`src/rtl/jtframe_joyser_tx.sv`:
```
// Device end of the serial joystick link: emulates the 74HC165 chain that
// shifts two 6-bit pad states out to the host on joy_data.
module jtframe_joyser_tx #(
    parameter int TOW = 16
) (
    input  logic       clk,
    input  logic       rst_n,
    input  logic [5:0] joy1,
    input  logic [5:0] joy2,
    input  logic       joy_clk,
    input  logic       joy_load,
    output logic       joy_data,
    output logic       frame_done,
    output logic       link_ok
);

    localparam int NUM_PADS = 2;

    logic [1:0]     clk_sync, load_sync;
    logic           clk_prev, load_prev;
    logic           clk_rise, load_low, load_fall;
    logic [15:0]    sr;
    logic [4:0]     cnt;
    logic           done_p;
    logic [TOW-1:0] to;

    logic [NUM_PADS-1:0][5:0] joy;
    logic [NUM_PADS-1:0][7:0] frame_byte;

    // Host strobes are asynchronous; flops idle high like the idle link
    always_ff @(posedge clk or negedge rst_n) begin
        if (!rst_n) begin
            clk_sync  <= '1;
            load_sync <= '1;
            clk_prev  <= 1'b1;
            load_prev <= 1'b1;
        end else begin
            clk_sync  <= {clk_sync[0], joy_clk};
            load_sync <= {load_sync[0], joy_load};
            clk_prev  <= clk_sync[1];
            load_prev <= load_sync[1];
        end
    end

    assign clk_rise  = clk_sync[1] & ~clk_prev;
    assign load_low  = ~load_sync[1];
    assign load_fall = load_low & load_prev;

    assign joy = {joy1, joy2};

    // Adapter board wiring order, pressed = 0, two unused inputs tied high
    genvar p;
    generate
        for (p = 0; p < NUM_PADS; p++) begin : g_pad
            assign frame_byte[p] = {~joy[p][3], ~joy[p][2], ~joy[p][1], ~joy[p][0],
                                    ~joy[p][4], ~joy[p][5], 2'b11};
        end
    endgenerate

    always_ff @(posedge clk or negedge rst_n) begin
        if (!rst_n) begin
            sr     <= 16'hFFFF;
            cnt    <= 5'd0;
            done_p <= 1'b0;
        end else if (load_low) begin
            sr     <= frame_byte;
            cnt    <= 5'd0;
            done_p <= 1'b0;
        end else if (clk_rise) begin
            sr     <= {sr[14:0], 1'b1};
            cnt    <= (cnt == 5'd16) ? cnt : cnt + 5'd1;
            done_p <= (cnt == 5'd15);
        end else begin
            done_p <= 1'b0;
        end
    end

    // done_p is delayed one cycle so the pulse lines up with joy_data
    always_ff @(posedge clk or negedge rst_n) begin
        if (!rst_n) begin
            joy_data   <= 1'b1;
            frame_done <= 1'b0;
        end else begin
            joy_data   <= sr[15];
            frame_done <= done_p;
        end
    end

    always_ff @(posedge clk or negedge rst_n) begin
        if (!rst_n) begin
            to      <= '0;
            link_ok <= 1'b0;
        end else begin
            if (load_fall)
                to <= '0;
            else if (to != '1)
                to <= to + TOW'(1);
            // a stale link never reports ok, even if a frame just ended
            if (to == '1)
                link_ok <= 1'b0;
            else if (frame_done)
                link_ok <= 1'b1;
        end
    end

endmodule

```
`config.mk`:
```
export PLATFORM = ihp-sg13g2
export DESIGN_NAME = jtframe_joyser_tx
export DESIGN_NICKNAME = d
export VERILOG_FILES = /design/src/rtl/jtframe_joyser_tx.sv
export SDC_FILE = /design/constraint.sdc
export NUM_CORES = 1
export LEC_CHECK = 0
export ABC_AREA = 0
export BUFFER_PORTS_ARGS = -buffer_cell sg13g2_buf_2
export CAP_MARGIN = 20
export CORE_UTILIZATION = 55
export CTS_CLUSTER_SIZE = 7
export DETAILED_ROUTE_END_ITERATION = 16
export GPL_TIMING_DRIVEN = 0
export PLACE_DENSITY = 0.82
export REMOVE_ABC_BUFFERS = 1
export SLEW_MARGIN = 5
export SYNTH_ARGS = -nofsm -noshare
export SYNTH_HDL_FRONTEND = slang
export SYNTH_SLANG_ARGS = --single-unit
export TNS_END_PERCENT = 10
```
`constraint.sdc`:
```
create_clock -name clk -period 1.5 [get_ports clk]
set_clock_uncertainty 0.1 [all_clocks]
set_input_delay 0.3 -clock clk [delete_from_list [all_inputs] [get_ports clk]]
set_output_delay 0.3 -clock clk [all_outputs]
set_load 0.03 [all_outputs]
```
== Word level (Yosys, flattened, before mapping) ==
Cells that the tools add are included.

* Memories: 0
* Bits in writable memories: 0
* Register bits after elaboration: 47
* Bits in latches: 0
* Bits of input ports: 16
* Output and inout bits: 3
* Logic and storage cells: 49
* ROM bits: 0

* Reduce and logical (&&, ||, !) cells: 3
* $add $sub $neg: 2
* Shifts and indexed selects: 0
* $mul: 0
* Multiplexer cells: 11
* Equality and inequality tests: 6
* Divide/modulo/power cells: 0
* Order comparisons: 0
* Bitwise logic cells: 16

{| class="wikitable"
|+ Operators with widths
! cell !! count
|-
| $mux W16 || 4
|-
| $add A16 B1 Y16 const B || 1
|-
| $eq A16 B16 Y1 const B || 1
|-
| $ne A16 B16 Y1 const B || 1
|-
| $mux W5 || 3
|-
| $not A1 Y1 || 14
|-
| $add A5 B1 Y5 const B || 1
|-
| $eq A5 B4 Y1 const B || 1
|-
| $eq A5 B5 Y1 const B || 1
|-
| $mux W1 || 4
|-
| $reduce_bool A2 Y1 || 2
|-
| $and A1 B1 Y1 || 2
|-
| $ne A2 B1 Y1 const B || 1
|-
| $ne A2 B2 Y1 const B || 1
|-
| $reduce_and A2 Y1 || 1
|}

== Longest topological paths before layout ==
Gate-level depths: netlist (run 1).

* Word-level depth: 4
* Mapped depth: 6

== Least setup slack after synthesis (run 1) ==
Ideal clock, no wire load.

* Path type: register -> register
* From: register to[0]
* To: register to[9]
* Buffers on the path: 1
* Cell stages (with the launch flop): 6
* Arrival time: 0.929 ns
* Setup slack: 0.344 ns
* Clock period less this slack: 1.156 ns
* Cells stage by stage: dfrbpq_1 > nand4_1 > or3_1 > buf_4 > or3_1 > a21oi_1

* Word-level cells in the longest chain between the ends: 3
* Elaborated cells between the ends (all ways): 5
* Classes of those cells: 1 x add/sub; 1 x eq/ne; 2 x mux; 1 x reduce/logical

{| class="wikitable"
|+ RTL lines
! item !! line !! RTL
|-
| start: declaration || 25 || <nowiki>logic [TOW-1:0] to;</nowiki>
|-
| start signal: assignment || 97 || <nowiki>to <= to + TOW'(1);</nowiki>
|-
| $add A16 B1 Y16 || 97 ||
|-
| $mux W16 || 96 || <nowiki>else if (to != '1)</nowiki>
|-
| $mux W16 || 94 || <nowiki>if (load_fall)</nowiki>
|}

Parallel ways exist; a longest one is shown, timed or not. The select of a mux whose other input is x is not followed.
A chain may end at the register's enable or synchronous reset.

== Worst setup path in the final report (run 1) ==
* From: register clk_prev
* To: register cnt[4]

* Word-level cells in the longest chain between the ends: 4

{| class="wikitable"
|+ RTL lines
! item !! line !! RTL
|-
| start: declaration || 20 || <nowiki>logic clk_prev, load_prev;</nowiki>
|-
| start signal: assignment || 40 || <nowiki>clk_prev <= clk_sync[1];</nowiki>
|-
| $not A1 Y1 || 45 || <nowiki>assign clk_rise = clk_sync[1] & ~clk_prev;</nowiki>
|-
| $and A1 B1 Y1 || 45 ||
|-
| $ne A2 B1 Y1 (no line) || -- ||
|-
| $reduce_and A2 Y1 (no line) || -- ||
|-
| end signal: assignment || 71 || <nowiki>cnt <= (cnt == 5'd16) ? cnt : cnt + 5'd1;</nowiki>
|-
| end: declaration || 23 || <nowiki>logic [4:0] cnt;</nowiki>
|}

Every way passes these cells.

==> results of run 1 <==
routing by layer:
layer	track usage	part of all wire
Metal4	0	0.021
Metal3	0.0840	0.39
Metal5	0	0.0033
Metal2	0.169	0.58
registers in the layout, indices dropped and copies added (netlist names):
signal      cells
clk_prev        1
clk_sync        2
cnt             5
done_p          1
frame_done      1
joy_data        1
link_ok         1
load_prev       1
load_sync       2
sr             14
to             16
report_power, final:
part | total [W] | internal (W) | switching (W)
sequential | 0.00175 | 0.00171 | 0.0000388
clock | 0.000485 | 0.000226 | 0.000259
combinational | 0.000144 | 0.0000693 | 0.0000748
worst paths after layout:
| path | start | endpoint | slack [ns] | cells past startpoint |
|---|---|---|---|---|
| min in group asynchronous | rst_n | to[3] | 0.40 | 3 |
| worst max register to register | clk_prev | cnt[4] | 0.12 | 6 |
| worst max-delay path | clk_prev | cnt[4] | 0.12 | 6 |
| worst min register to register | load_sync[0] | load_sync[1] | 0.09 | 0 |
| worst min-delay path | joy_load | load_sync[0] | 0.08 | 2 |
| max in group asynchronous | rst_n | joy_data | 0.58 | 4 |
cells by family (layout without fill, tap and decap cells):
| kind of cell | after synthesis | count (layout) | synth area share |
|---|---|---|---|
| xor gates and xnor gates | 9 | 9 | 0.0364 |
| muxes | 4 | 4 | 0.0202 |
| and+or+nand+nor | 70 | 70 | 0.179 |
| DFF | 45 | 45 | 0.615 |
| buffers and inverters | 16 | 57 | 0.0309 |
| AOI/OAI and AO/OA | 46 | 46 | 0.119 |
metrics by stage:
| step | cell area [um^2] | hold slack (ns) |
|---|---|---|
| after floorplan | 3510 | 0.0836 |
| after global placement | 3680 | 0.0858 |
| after detailed placement | 3820 | 0.0888 |
| after CTS | 3970 | 0.0695 |
| after global routing | 3970 | 0.0556 |
| final | 3970 | 0.0802 |
Yosys cell counts (2+ instances only):
library cell	count
a21oi_1	29
and2_1	13
and4_1	2
buf_1	8
dfrbpq_1	45
inv_1	7
mux2_1	4
nand2_1	20
nand3_1	5
nand4_1	3
nor2_1	9
nor2b_1	2
nor3_1	5
o21ai_1	15
or3_1	4
xnor2_1	5
xor2_1	4
layout make-up:
type | count | area [um^2]
Fill cell | 295 | 2090
Timing Repair Buffer | 38 | 308
Multi-Input combinational cell | 129 | 1270
Inverter | 7 | 38.1
Clock inverter | 3 | 16.3
Sequential cell | 45 | 2200
Clock buffer | 9 | 131
==> run metrics, run 1 <==
Resize count post-CTS=0; Placer Congestion=0.467; crit-path max cell delay=0.21 ns; vias in the first global route=1531; post-synth cell types=27; 1st-pass router iterations=4; Final WS setup=0.123 ns; clk slew on worst S/H paths=0.05 ns; Routed WL=5.43 mm; Slew HR=0.875; crit path kind=reg2reg; crit path time final=1.38 ns; final setup fails=0; final max-slew violation count=0; Pleak=150 nW; cell count after placement=219; most common cell after layout, fill and taps aside=dfrbpq_1; max-fanout violation count=0; Worst Setup End Kind=flop; detailed-route via count=1501; CP delay by family, top=simple AND/OR/NAND/NOR gates; hold crit path type=in2reg; CTS tree=built; Skew-Pair Late Insertion Delay=0.22 ns; dominant synthesized flop cell=dfrbpq_1; WL/cell=23.5 um; CTS Buf Count=9; peak fanout along the critical path=8; post-CTS setup buffers=0; DRC=0; first-pass GRT wire length=9.24 mm; max_cap viols=0; most frequent cells in the layout=45 x dfrbpq_1, 29 x a21oi_1, 20 x nand2_1, 20 x buf_1, 18 x buf_2; Tap Cells=0; Layout Nets=246; non-filler cells, final=231; outcome=finished clean; row cnt=20; syn avg cell area=18.9 um^2; I/O Pins=19; GRT Total Usage=0.0605; RSZ-0062 raised after global routing=no; largest net degree at the start of global routing=9; CP Cell Sequence=nor2b_1 -> buf_1 -> buf_1 -> nand4_1 -> xnor2_1 -> nor2_1; Finished Core Util=0.655; combined area of all synthesized cells=3590 um^2; most used cell, CP=buf_1; routed wl Metal4=114 um; Post-DRT Antenna Nets=0; CTS Hold Bufs=0; routed wl Metal3=2.14 mm; DRT Metal2 WL=3.16 mm; antenna cells=0; Synth Warn #=1; synthesis-to-finish area growth=10.7%; Final HPWL DP=4.15 mm; pwr/cell area=600 nW/um^2; Remaining Overflow, GRT=0; #FFs+latches synth=45; Worst Tran Pin Value=0.314 ns; initial antenna violation count=0; worst vdd ir=0.00536 V; Initial DRC Count=38; Synth area leaders=dfrbpq_1 61%, a21oi_1 7.3%, nand2_1 4.0%; Die ar.=13400 um^2; clk sinks=45; Final period util=0.918; Seq/Total Area, Yosys=0.615; core area=6060 um^2; Critical Path Start Type=flop; slowest cell on the critical path=buf_1; share of layout cells above drive strength 1=0.130; Die Ht=116 um; Die W=116 um; Final Hold Vio Count=0; CP arrival=1.38 ns; Root Buffer=buf_4; Setup WS pre-CTS=0.142 ns; Setup Total Neg Slack=0 ns; biggest area consumer among synthesized cells=dfrbpq_1; Tot Pwr=0.00238 W; CP bufs+invs=2; clk buf depth=2; Worst Path Required=1.51 ns; H-tree depth=3; Initial Util=0.592; Fmax achieved=726 MHz; port bufs=18; Synth Instances=190; post-DR vias/cell=6.50; Synth top area share=0.615
No activity file was read; power rests on OpenSTA's default activity.
==> run 2, diff against run 1 <==
- CORE_MARGIN: not set -> 24
==> run metrics, run 2 (synthesized netlist as in run 1, its figures left out) <==
Root Buffer=buf_4; routed wl Metal4=191 um; Reg2Reg Launch Point=clk_prev; final max-slew violation count=0; Final Hold Vio Count=0; Worst Setup EP=cnt[4]; Die Ht=129 um; most common cell after layout, fill and taps aside=dfrbpq_1; Fmax achieved=738 MHz; I/O Pins=19; Final period util=0.903; most frequent cells in the layout=45 x dfrbpq_1, 29 x a21oi_1, 20 x nand2_1; antenna cells=0; Die W=129 um; H-tree depth=3; hold crit path type=in2reg; Critical Path Start Type=flop; Initial Util=0.588; clk sinks=45; Slew HR=0.871; Placer Congestion=0.448; CP delay by family, top=simple AND/OR/NAND/NOR gates; peak fanout along the critical path=8; Die ar.=16600 um^2; Largest register FFs=16; post-DR vias/cell=6.51; Setup Total Neg Slack=0 ns; RSZ-0062 raised after global routing=no; first-pass GRT wire length=9.30 mm; Largest Register=to; CTS tree=built; CP bufs+invs=2; clk buf depth=2; Worst R2R Setup Slack=0.15 ns; worst vdd ir=0.00399 V; row cnt=20; Worst Setup End Kind=flop; Final HPWL DP=4.23 mm; max_cap viols=0; Tap Cells=0; Final WS setup=0.145 ns; crit-path max cell delay=0.20 ns; CTS Hold Bufs=0; CP arrival=1.36 ns; Post-DRT Antenna Nets=0; largest registers=to x16, sr x14, cnt x5; crit path from=clk_prev; DRC=0; CTS Buf Count=9; reg-to-reg endpoint=cnt[4]; WL/cell=24.8 um; port bufs=18; CP Depth=6; Finished Core Util=0.650; crit path time final=1.35 ns; max-fanout violation count=0; detailed-route via count=1497; DRT Metal2 WL=3.29 mm; Setup WS pre-CTS=0.143 ns; Remaining Overflow, GRT=0; Worst Tran Pin Value=0.324 ns; non-filler cells, final=230; crit path kind=reg2reg; vias in the first global route=1488; post-CTS setup buffers=0; slowest cell on the critical path=buf_1; 1st-pass router iterations=4; largest net degree at the start of global routing=9; cell count after placement=218; outcome=finished clean; GRT Total Usage=0.0518; Initial DRC Count=109; Skew-Pair Late Insertion Delay=0.23 ns; synthesis-to-finish area growth=10.5%; final setup fails=0; pwr/cell area=602 nW/um^2; clk slew on worst S/H paths=0.04 ns; highest routed layer=Metal4; routed wl Metal3=2.21 mm; Routed WL=5.69 mm; Layout Nets=245; core area=6100 um^2; worst r2r path cells=6; initial antenna violation count=0; CP Cell Sequence=nor2b_1 -> buf_1 -> buf_2 -> nand4_1 -> xnor2_1 -> nor2_1; share of layout cells above drive strength 1=0.135; Worst Path Required=1.51 ns; Pleak=155 nW; Tot Pwr=0.00239 W
-- run 2: cell count changes in the layout (fill, tap and decap cells not counted), sizes merged --
cell,change
buf,-1
-- run 2: what timing repair did --
| item | CTS | global route |
|---|---|---|
| endpoints found under the hold margin | 0 | 0 |
| gates resized for setup | 0 | 1 |
| endpoints found under the setup margin | 0 | 1 |
-- run 2: layout make-up --
type                            instances  area (um^2)
Fill cell                             287         2130
Clock inverter                          3         16.3
Sequential cell                        45         2200
Inverter                                7         38.1
Clock buffer                            9          131
Timing Repair Buffer                   37          303
Multi-Input combinational cell        129         1270
-- run 2: per-stage QoR --
stage	hold slack, ns	instance area [um^2]
global placement	0.0851	3680
detailed placement	0.0842	3810
global route	0.0593	3960
CTS	0.0671	3960
finish	0.0707	3960
floorplan	0.0836	3510
-- run 2: metal layers --
layer / vias up / track usage
Metal5: - / 0
Metal4: 0 / 0.000570
Metal3: 46 / 0.0663
Metal2: 682 / 0.151
Metal1: 769 / -
-- run 2: power by group --
part,switching (W),internal [W]
clock network,0.000259,0.000226
logic,0.0000791,0.0000691
registers,0.0000407,0.00171
-- run 2: how the worst min path moves through the flow --
stage / startpoint / to / cells after the start
after floorplan: clk_sync[0] / clk_sync[1] / 0
after global placement: load_sync[0] / load_sync[1] / 0
after detailed placement: load_sync[0] / load_sync[1] / 0
after CTS: joy_clk / clk_sync[0] / 2
after global routing: joy_clk / clk_sync[0] / 2
final: joy_clk / clk_sync[0] / 2
-- run 2: worst register-to-register path: stages, from the launching register on --
cell	delay, ns
dfrbpq_1	0.19
nor2b_1	0.18
buf_1	0.20
buf_2	0.17
nand4_1	0.20
xnor2_1	0.14
nor2_1	0.05
==> run 3, diff against run 2 <==
- CORE_MARGIN: 24 -> 35
- MAX_ROUTING_LAYER: not set -> Metal4
==> run metrics, run 3 (synthesized netlist as in run 1, its figures left out) <==
outcome=finished clean; initial antenna violation count=0; Post-Place Cell Area=3810 um^2; crit path kind=reg2reg; # fillers=287; 1st-pass router iterations=4; DRC=0; CP bufs+invs=2; first-pass GRT wire length=9.22 mm; Setup Total Neg Slack=0 ns; CP arrival=1.40 ns; Resize count post-CTS=0; largest net degree at the start of global routing=9; pwr/cell area=601 nW/um^2; Placer Congestion=0.596; share of layout cells above drive strength 1=0.130; RSZ-0062 raised after global routing=no; DRT Metal2 WL=3.39 mm; Die W=151 um; synthesis-to-finish area growth=10.5%; core area=6100 um^2; hold crit path type=in2reg; Critical Path Start Type=flop; worst vdd ir=0.00864 V; vias in the first global route=1484; max-fanout violation count=0; routed wl Metal4=73 um; Die ar.=22700 um^2; Largest Register=to; CTS Hold Bufs=0; Hold WS=0.0779 ns; peak fanout along the critical path=8; most used cell, CP=buf_1; Largest register FFs=16; post-route cell area=3960 um^2; Fmax achieved=715 MHz; Post-DRT Antenna Nets=0; largest registers=to x16, sr x14, cnt x5; Final period util=0.933; Remaining Overflow, GRT=0; Multi-input gate area=1270 um^2; Skew-Pair Late Insertion Delay=0.22 ns; Worst Setup End Kind=flop; routed wl Metal3=2.31 mm; slowest cell on the critical path=nand4_1; GRT Total Usage=0.0496; clk buf depth=2; Tot Pwr=0.00238 W; most frequent cells in the layout=45 x dfrbpq_1, 29 x a21oi_1, 20 x nand2_1; final setup fails=0; Initial Util=0.588; post-CTS setup buffers=0; register area=2200 um^2; I/O Pins=19; Worst R2R Setup Slack=0.10 ns; post-DR vias/cell=6.32; row cnt=20; most common cell after layout, fill and taps aside=dfrbpq_1; crit path time final=1.40 ns; Root Buffer=buf_4; port bufs=18; H-tree depth=3; Final Hold Vio Count=0; Slew HR=0.861; crit-path max cell delay=0.22 ns; CTS tree=built; Worst Path Required=1.50 ns; final max-slew violation count=0; detailed-route via count=1454; antenna cells=0; WL/cell=25.1 um; clk slew on worst S/H paths=0.05 ns; max_cap viols=0; Die Ht=151 um; Initial DRC Count=110; Routed WL=5.77 mm; CP Cell Sequence=nor2b_1 -> buf_1 -> buf_1 -> nand4_1 -> xnor2_1 -> nor2_1; Final HPWL DP=4.49 mm; clk sinks=45; Worst Tran Pin Value=0.348 ns; CTS Buf Count=9; Layout Nets=245; Tap Cells=0; CP delay by family, top=simple AND/OR/NAND/NOR gates; Pleak=155 nW
## run 3: where the power goes
| part | total, W | internal [W] | switching (W) |
|---|---|---|---|
| Clock | 0.000481 | 0.000226 | 0.000254 |
| Sequential | 0.00175 | 0.00171 | 0.0000404 |
| Combinational | 0.000146 | 0.0000688 | 0.0000772 |
| Total | 0.00238 | 0.00201 | 0.000372 |
## run 3: path summary, 6_finish.rpt
kind,startpoint,end,depth (start not counted)
min in group asynchronous,rst_n,sr[4],2
setup / recovery,clk_prev,cnt[4],6
setup reg to reg,clk_prev,cnt[4],6
hold / removal,joy_clk,clk_sync[0],2
hold reg to reg,clk_sync[0],clk_sync[1],0
max in group asynchronous,rst_n,to[9],3
## run 3: cell type report
| cell class | count | share of cell area |
|---|---|---|
| repair buffers | 37 | 0.0760 |
| clock inverters | 3 | 0.00412 |
| multi-input cells | 129 | 0.321 |
| inverters | 7 | 0.00962 |
| flip-flops and latches | 45 | 0.557 |
| clock buffers | 9 | 0.0330 |
## run 3: metal layers
layer	global-route usage	up-vias	part of all wire
Metal3	0.0532	13	0.40
Metal2	0.0948	676	0.59
Metal4	0	0	0.013
Metal5	-	-	0
Metal1	-	765	-
## run 3: per-stage QoR
step,util,worst slack (ns),std cells
6_report,0.650,0.101,230
5_1_grt,0.650,0.00710,230
4_1_cts,0.650,0.114,230
3_5_place_dp,0.626,0.130,218
3_3_place_gp,0.603,0.0317,199
2_1_floorplan,-,0.283,181
